File: config.mk
export PLATFORM = asap7
export DESIGN_NAME = weight_tile_loader_flat
export DESIGN_NICKNAME = d
export VERILOG_FILES = /design/src/rtl/weight_pkg.sv /design/src/rtl/weight_tile_loader_if.sv /design/src/rtl/credit_counter.sv /design/src/rtl/weight_tile_loader.sv /design/src/flat_wrapper.sv
export SDC_FILE = /design/constraint.sdc
export NUM_CORES = 1
export LEC_CHECK = 0
export ABC_AREA = 0
export BUFFER_PORTS_ARGS = -buffer_cell BUFx2_ASAP7_75t_R
export CELL_PAD_IN_SITES_DETAIL_PLACEMENT = 1
export CELL_PAD_IN_SITES_GLOBAL_PLACEMENT = 1
export CORE_MARGIN = 2.5
export CORE_UTILIZATION = 35
export CORNER = TC
export CTS_BUF_LIST = BUFx16f_ASAP7_75t_R
export DETAILED_ROUTE_END_ITERATION = 10
export GPL_ROUTABILITY_DRIVEN = 0
export GPL_TIMING_DRIVEN = 1
export PLACE_DENSITY = 0.64
export SYNTH_ARGS = -nofsm -noshare
export SYNTH_HDL_FRONTEND = slang
export SYNTH_HIERARCHICAL = 1
export SYNTH_MINIMUM_KEEP_SIZE = 0
export SYNTH_SLANG_ARGS = --single-unit
export TNS_END_PERCENT = 10
File: constraint.sdc
# times in ps, capacitances in fF
create_clock -name clk -period 1830 [get_ports clk]
set_clock_uncertainty 20 [all_clocks]
set_input_delay 183 -clock clk [delete_from_list [all_inputs] [get_ports clk]]
set_output_delay 183 -clock clk [all_outputs]
set_load 0.5 [all_outputs]
File: src/rtl/weight_pkg.sv
// rtl/weight_pkg.sv - shared widths, FSM state type and credit width helper for the weight tile loader
package weight_pkg;

    localparam int DEF_WEIGHT_BW   = 8;
    localparam int DEF_NUM_PE_ROWS = 8;
    localparam int DEF_MATRIX_SIZE = 8;
    localparam int DEF_FIFO_DEPTH  = 4;

    localparam int ROW_W  = DEF_WEIGHT_BW * DEF_MATRIX_SIZE;
    localparam int TILE_W = ROW_W * DEF_NUM_PE_ROWS;

    typedef enum logic {
        FILL   = 1'b0,
        COMMIT = 1'b1
    } state_t;

    // Counter must hold 0..depth inclusive.
    function automatic int credit_width(input int depth);
        return $clog2(depth + 1);
    endfunction

endpackage

File: src/rtl/weight_tile_loader_if.sv
// rtl/weight_tile_loader_if.sv - row beat stream into the weight tile loader
interface weight_tile_loader_if #(
    parameter int ROW_W = weight_pkg::ROW_W
);
    logic             in_valid;
    logic             in_ready;
    logic [ROW_W-1:0] in_row;
    logic             in_last;

    modport master (output in_valid, output in_row, output in_last, input in_ready);
    modport slave  (input in_valid, input in_row, input in_last, output in_ready);

endinterface

File: src/rtl/credit_counter.sv
// rtl/credit_counter.sv - saturating up/down counter, resets to MAX; reusable for FIFO feeders
module credit_counter #(
    parameter int MAX = 4,
    parameter int W   = $clog2(MAX + 1)
) (
    input  logic         clk,
    input  logic         rst,
    input  logic         inc,
    input  logic         dec,
    output logic [W-1:0] count
);

    localparam logic [W-1:0] MAX_C = W'(MAX);

    // Simultaneous inc and dec cancel; each direction saturates on its own bound.
    always_ff @(posedge clk or posedge rst) begin
        if (rst) begin
            count <= MAX_C;
        end else if (inc && !dec && count < MAX_C) begin
            count <= count + 1'b1;
        end else if (dec && !inc && count != '0) begin
            count <= count - 1'b1;
        end
    end

endmodule

File: src/rtl/weight_tile_loader.sv
// rtl/weight_tile_loader.sv - packs row beats into tiles and writes them to a credit-tracked FIFO; option WEIGHT_TILE_LOADER_PARTIAL_EN
module weight_tile_loader
    import weight_pkg::*;
#(
    parameter int WEIGHT_BW   = DEF_WEIGHT_BW,
    parameter int NUM_PE_ROWS = DEF_NUM_PE_ROWS,
    parameter int MATRIX_SIZE = DEF_MATRIX_SIZE,
    parameter int FIFO_DEPTH  = DEF_FIFO_DEPTH
) (
    input  logic                                          clk,
    input  logic                                          rst,
    weight_tile_loader_if.slave                           row_in,
    input  logic                                          fifo_rd,
    output logic                                          fifo_wr_en,
    output logic [WEIGHT_BW*NUM_PE_ROWS*MATRIX_SIZE-1:0]  fifo_data,
    output logic [credit_width(FIFO_DEPTH)-1:0]           credits,
    output logic [15:0]                                   tiles_written
);

    localparam int ROW_BITS  = WEIGHT_BW * MATRIX_SIZE;
    localparam int TILE_BITS = ROW_BITS * NUM_PE_ROWS;
    localparam int RC_W      = (NUM_PE_ROWS > 1) ? $clog2(NUM_PE_ROWS) : 1;
    localparam logic [RC_W-1:0] LAST_IDX = RC_W'(NUM_PE_ROWS - 1);

    state_t              state;
    state_t              state_n;
    logic [RC_W-1:0]     row_cnt;
    logic [TILE_BITS-1:0] tile;
    logic                accept;
    logic                tile_done;
    logic                ready_c;
    logic                wr_c;

    assign accept = row_in.in_valid & (state == FILL);

`ifdef WEIGHT_TILE_LOADER_PARTIAL_EN
    // Unfilled rows are already zero because the tile clears on every commit.
    assign tile_done = accept & ((row_cnt == LAST_IDX) | row_in.in_last);
`else
    logic unused_last;
    assign unused_last = row_in.in_last;
    assign tile_done   = accept & (row_cnt == LAST_IDX);
`endif

    always_ff @(posedge clk or posedge rst) begin
        if (rst) begin
            state <= FILL;
        end else begin
            state <= state_n;
        end
    end

    // Write depends only on registered state and credits, never on fifo_rd directly.
    always_comb begin
        state_n = state;
        ready_c = 1'b0;
        wr_c    = 1'b0;
        case (state)
            FILL: begin
                ready_c = 1'b1;
                if (tile_done) begin
                    state_n = COMMIT;
                end
            end
            COMMIT: begin
                if (credits != '0) begin
                    wr_c    = 1'b1;
                    state_n = FILL;
                end
            end
            default: state_n = FILL;
        endcase
    end

    always_ff @(posedge clk or posedge rst) begin
        if (rst) begin
            tile          <= '0;
            row_cnt       <= '0;
            tiles_written <= '0;
        end else if (wr_c) begin
            tile          <= '0;
            tiles_written <= tiles_written + 16'd1;
        end else if (accept) begin
            tile[row_cnt*ROW_BITS +: ROW_BITS] <= row_in.in_row;
            row_cnt <= tile_done ? '0 : row_cnt + 1'b1;
        end
    end

    credit_counter #(
        .MAX (FIFO_DEPTH),
        .W   (credit_width(FIFO_DEPTH))
    ) u_credits (
        .clk   (clk),
        .rst   (rst),
        .inc   (fifo_rd),
        .dec   (wr_c),
        .count (credits)
    );

    assign row_in.in_ready = ready_c;
    assign fifo_wr_en      = wr_c;
    assign fifo_data       = tile;

endmodule

File: src/flat_wrapper.sv
// flat-port wrapper written by rule: the top's interface ports become plain ports
module weight_tile_loader_flat import weight_pkg::*;
#(
    parameter int WEIGHT_BW   = DEF_WEIGHT_BW,
    parameter int NUM_PE_ROWS = DEF_NUM_PE_ROWS,
    parameter int MATRIX_SIZE = DEF_MATRIX_SIZE,
    parameter int FIFO_DEPTH  = DEF_FIFO_DEPTH
)
  (clk, rst, fifo_rd, fifo_wr_en, fifo_data, credits, tiles_written, row_in_in_valid, row_in_in_row, row_in_in_last, row_in_in_ready);
  weight_tile_loader_if #(.ROW_W(64)) row_in_i ();
  input  logic clk;
  input  logic rst;
  input  logic fifo_rd;
  output logic fifo_wr_en;
  output logic [WEIGHT_BW*NUM_PE_ROWS*MATRIX_SIZE-1:0] fifo_data;
  output logic [credit_width(FIFO_DEPTH)-1:0] credits;
  output logic [15:0] tiles_written;
  input wire logic [$bits(row_in_i.in_valid)-1:0] row_in_in_valid;
  input wire logic [$bits(row_in_i.in_row)-1:0] row_in_in_row;
  input wire logic [$bits(row_in_i.in_last)-1:0] row_in_in_last;
  output wire logic [$bits(row_in_i.in_ready)-1:0] row_in_in_ready;
  assign row_in_i.in_valid = row_in_in_valid;
  assign row_in_i.in_row = row_in_in_row;
  assign row_in_i.in_last = row_in_in_last;
  assign row_in_in_ready = row_in_i.in_ready;
  weight_tile_loader #(.WEIGHT_BW(WEIGHT_BW), .NUM_PE_ROWS(NUM_PE_ROWS), .MATRIX_SIZE(MATRIX_SIZE), .FIFO_DEPTH(FIFO_DEPTH)) u_core (.clk(clk), .rst(rst), .row_in(row_in_i), .fifo_rd(fifo_rd), .fifo_wr_en(fifo_wr_en), .fifo_data(fifo_data), .credits(credits), .tiles_written(tiles_written));
endmodule
==> qor.yml, run 1 <==
via_per_inst: 7.175
fillers: 6245
max_clock_freq_mhz: 1718
num_antenna_cells: 0
drv_cap: 0
status: "finished clean"
hpwl_mm: 8.298
yosysSeqAreaShare: 0.5793
yosysTopAreaCellShare: 0.5793
initial_core_util: 0.3544
ys_types: 36
cp_max_fo: 259
dieHeight_um: 36.63
synthCells: 2292
yosysWarnings: 34
cts_buffer_depth: 3
cts_hold_buf: 0
cts_setup_buffers: 0
avgSynthCellArea_um2: 0.1527
core_um2: 987.7
port-buffer-count: 600
cp.arrival_ps: 623
row_count: 116
yosys-top-cells-area: "DFFASRHQNx1 (58%), OA211x2 (13%), NAND2x1 (10%), INVx1 (6.7%), AO32x1 (2.3%)"
p_total_mw: 1.674
power_density_nw_per_um2: 3919
final_nets: 3384
slew-limit-headroom: 0.06073
cts_root_buf: "BUFx16f"
clk_latency_ps: 87
register_area_um2: 202.8
htree_levels: 1
required_ps: 1871
cellLeakagePower_nw: 254.9
synth_area_um2: 350.1
max-vdd-ir-drop_mv: 1.157
grt_pass1_vias: 23670
drive_above_1_share: 0.3476
drt_iter0_drc: 893
wl_per_cell_um: 3.237
fin_crit_sh: 0.3181
min_period_ps: 582.1
multi_input_area_um2: 109.7
antenna_left: 0
rsz0062_at_grt: "false"
pin_count: 602
setup_violations: 0
critPathKind: "flip-flop to flip-flop"
slew_viol_final: 0
vias: 26030
grt_pass1_wl_mm: 16.54
hold_path.class: "flip-flop to flip-flop"
clk_pin_slew_worst_paths_ps: 16
synth_top_area_cell: "DFFASRHQNx1"
worst_pin_slew_ps: 300.6
drc: 0
synth_seq_cells: 535
grt_usage: 0.09996
cts.sinks: 535
die_area_um2: 1341
final_hold_viol_count: 0
overflow: 0
totalWireLength_mm: 11.75
startpoint_type: "flip-flop"
dr.pass1.iters: 4
finalSetupTns_ps: 0
cts_buffers: 31
fp.dieW_um: 36.63
grt_start_max_net_pins: 260
cts_resized: 0
areaGrowthSynthToFinish_pct: 21.98
cts_tree: "built"
cp-end-kind: "flip-flop"
-- cells in the final DEF (no fill, tap or decap), drive strengths merged --
cell type and instances:
OA211 398, OAI21 9, AO31 3, CKINVDC 1, AO22 39, AND3 5, AND4 1, AO221 1
OR5 4, OR4 13, NAND2 401, AOI21 3, XNOR2 18, DFFASRHQN 535, OA21 6, OR3 8
AO32 70, AOI221 1, OR2 1, INV 566, BUF 658, AO21 2, TIEHI 535, NOR2 5
AND2 52, NOR3 1, FA 1
-- final timing paths --
check	from	end	slack (ps)	cells past startpoint
min in group asynchronous	rst	u_core/u_credits/count[2]	86	2
hold reg to reg	u_core/tiles_written[15]	u_core/tiles_written[15]	46	2
max in group asynchronous	rst	u_core/fifo_data[289]	1388	4
setup / recovery	u_core/u_credits/count[0]	u_core/fifo_data[478]	1248	7
setup reg to reg	u_core/u_credits/count[0]	u_core/fifo_data[478]	1248	7
hold / removal	u_core/tiles_written[15]	u_core/tiles_written[15]	46	2
-- cells by family (layout without fill, tap and decap cells) --
family	after synthesis	count (layout)	share of synthesized area
adder cells (fa/ha/maj)	1	1	0.0005831
XOR/XNOR	18	18	0.008454
AND/OR/NAND/NOR	491	491	0.1245
other	2	535	0.0002499
buffers and inverters	713	1225	0.1071
AO/OA/AOI/OAI	532	532	0.1798
flip-flops	535	535	0.5793
-- routing by layer --
metal  part of all wire  vias to the layer above  track usage  wire length [um]
M1                    -                     8851            -                 -
M2                 0.35                    14890       0.2103              4059
M3                 0.47                     1885       0.1975              5493
M4                 0.14                      402      0.05532              1612
M5                0.049                        4      0.02808               578
M6                    0                        0            0                 0
M7                    0                        -            0                 0
-- metrics by stage --
stage / instances / cell area [um^2] / hold slack (ps) / setup WS (ps) / utilization
after floorplan: 2825 / 373.4 / 44.56 / 140.2 / -
after global placement: 3571 / 414.7 / 46.40 / 1270 / 0.4199
after detailed placement: 3571 / 414.7 / 45.73 / 1264 / 0.4199
after CTS: 3627 / 426.6 / 45.84 / 1249 / 0.4319
after global routing: 3628 / 427.0 / 48.34 / 1216 / 0.4323
final: 3628 / 427.0 / 45.63 / 1248 / 0.4323
-- cell usage after synthesis (all sizes together) --
| library cell | count |
|---|---|
| AND2 | 52 |
| TIEHI | 2 |
| INV | 542 |
| NOR2 | 5 |
| AO221 | 1 |
| AO32 | 70 |
| AND3 | 5 |
| OAI21 | 9 |
| AND4 | 1 |
| OR3 | 8 |
| AO31 | 3 |
| OA211 | 398 |
| OR4 | 13 |
| AO21 | 2 |
| FA | 1 |
| DFFASRHQN | 535 |
| AOI21 | 3 |
| BUF | 171 |
| OR2 | 1 |
| NAND2 | 401 |
| NOR3 | 1 |
| OR5 | 4 |
| OA21 | 6 |
| AO22 | 39 |
| XNOR2 | 18 |
| AOI221 | 1 |
-- cell type report --
| cell class | instances | area share |
|---|---|---|
| tie cells | 535 | 0.05480 |
| repair buffers | 627 | 0.1100 |
| inverters | 542 | 0.05576 |
| clock inverters | 25 | 0.004439 |
| flip-flops and latches | 535 | 0.4749 |
| clock buffers | 31 | 0.02329 |
| multi-input cells | 1042 | 0.2569 |
| well taps | 291 | 0.01987 |
-- where the power goes --
| group | internal [mW] | switching, mW |
|---|---|---|
| Combinational | 0.414 | 0.339 |
| Sequential | 0.561 | 0.111 |
| Clock | 0.121 | 0.128 |
| Total | 1.10 | 0.578 |
-- state kept, by name, summed over array words and instances (netlist names) --
register and count:
u_core/fifo_data 512, u_core/row_cnt 3, u_core/state 1, u_core/tiles_written 16, u_core/u_credits/count 3
-- worst max-delay path, cell delays in order, from the launching register on --
cell,delay (ps)
DFFASRHQNx1,88
INVx1,38
OR3x1,50
NAND2x1,27
BUFx10,62
BUFx3,109
AND2x4,55
AO32x1,37
Note: power is estimated with default switching activity, not from simulation.
==> run 2, diff against run 1 <==
- clock period: 1830 -> 578 ps (I/O delays scaled with it)
==> qor.yml, run 2 (synthesis gave the netlist of run 1 again) <==
fp.dieW_um: 36.63
cts_resized: 0
fin_crit_sh: 0.9589
rsz0062_at_grt: "false"
initial_core_util: 0.3544
port-buffer-count: 600
hold_path.class: "input port to flip-flop"
hpwl_mm: 8.305
clk_pin_slew_worst_paths_ps: 17
largest_reg_flops: 512
drive_above_1_share: 0.3679
p_total_mw: 5.345
totalWireLength_mm: 11.90
layout_commonest_cell: "BUFx2"
areaGrowthSynthToFinish_pct: 24.68
drv_cap: 0
fillers: 6284
finalSetupTns_ps: 0
max_clock_freq_mhz: 1804
drt_iter0_drc: 990
htree_levels: 1
power_density_nw_per_um2: 12250
cellLeakagePower_nw: 267.3
num_antenna_cells: 0
status: "finished with violations"
cts.sinks: 535
hold_depth: 3
core_um2: 987.7
wl_per_cell_um: 3.190
cp.arrival_ps: 607
grt_pass1_wl_mm: 16.78
cts_root_buf: "BUFx16f"
final_nets: 3483
mostFrequentLayoutCells: "BUFx2 (693), INVx1 (540), DFFASRHQNx1 (535), TIEHIx1 (535), NAND2x1 (400)"
antenna_left: 0
clk_latency_ps: 84
grt_pass1_vias: 23970
cts_buffers: 31
required_ps: 630
cp-end-kind: "flip-flop"
pin_count: 602
die_area_um2: 1341
grt_usage: 0.1014
reg2regPathDepth: 7
worst_pin_slew_ps: 402.1
max-vdd-ir-drop_mv: 3.541
overflow: 0
critPathKind: "flip-flop to flip-flop"
grt_start_max_net_pins: 265
min_period_ps: 554.3
fin_area_um2: 436.5
setup_violations: 0
cts_buffer_depth: 3
violations: "max-slew violations"
final_hold_viol_count: 0
startpoint_type: "flip-flop"
cts_tree: "built"
drc: 0
dieHeight_um: 36.63
row_count: 116
vias: 26800
cp_max_fo: 136
via_per_inst: 7.186
dr.pass1.iters: 5
slew-limit-headroom: -0.2567
slew_viol_final: 100
placed_cell_area_um2: 415.9
==> run 2: cell count changes in the layout (fill, tap and decap cells not counted), sizes merged <==
cell	change
INV	+1
CKINVDC	+1
BUF	+99
==> run 2: cell type report <==
class,instances,area (um^2),share of cell area
clock inverter,27,2.566,0.005879
tie,535,23.40,0.05361
sequential,535,202.8,0.4646
timing repair buffer,726,55.68,0.1276
multi-input combinational,1042,109.7,0.2513
inverter,542,23.91,0.05478
clock buffer,31,9.944,0.02278
tap,291,8.486,0.01944
==> run 2: repair_timing <==
item / CTS / global route
endpoints found under the hold margin: 635 / 39
hold buffers: 92 / 1
setup buffers: 0 / 0
==> run 2: report_power, final <==
group / total (mW) / switching, mW / internal [mW]
combinational: 2.41 / 1.08 / 1.33
sequential: 2.13 / 0.349 / 1.78
clock: 0.810 / 0.421 / 0.388
==> run 2: final timing paths <==
| check | from | to | slack (ps) |
|---|---|---|---|
| max reg2reg | u_core/u_credits/count[0] | u_core/fifo_data[36] | 24 |
| max | u_core/u_credits/count[0] | u_core/fifo_data[36] | 24 |
| max in group asynchronous | rst | u_core/fifo_data[178] | 320 |
| min in group asynchronous | rst | u_core/fifo_data[382] | 9 |
| min | row_in_in_row[9] | u_core/fifo_data[457] | 7 |
| min reg2reg | u_core/tiles_written[15] | u_core/tiles_written[15] | 47 |
==> run 2: through the flow <==
step | hold slack [ps] | util | worst slack [ps] | cells
after CTS | 0.008771 | 0.4405 | 84.72 | 3725
after floorplan | 23.81 | - | 13.64 | 2825
after global routing | 1.778 | 0.4419 | 12.21 | 3729
final | 7.019 | 0.4419 | 23.73 | 3729
after detailed placement | 46.54 | 0.4211 | 90.65 | 3575
after global placement | 46.29 | 0.4211 | 99.49 | 3575
==> run 2: critical path: stages, from the launching register on <==
cell         delay, ps
DFFASRHQNx1         88
INVx1               41
OR3x1               34
NAND2x1             25
BUFx10              34
BUFx24              31
BUFx24              77
OA211x2             81
==> run 2: per-layer routing <==
metal | vias to the layer above | global-route usage | wire (um)
M7 | - | 0 | 0
M6 | 0 | 0 | 0
M5 | 4 | 0.02560 | 539
M4 | 394 | 0.04885 | 1460
M3 | 1839 | 0.2020 | 5624
M2 | 15510 | 0.2206 | 4271
M1 | 9053 | - | -
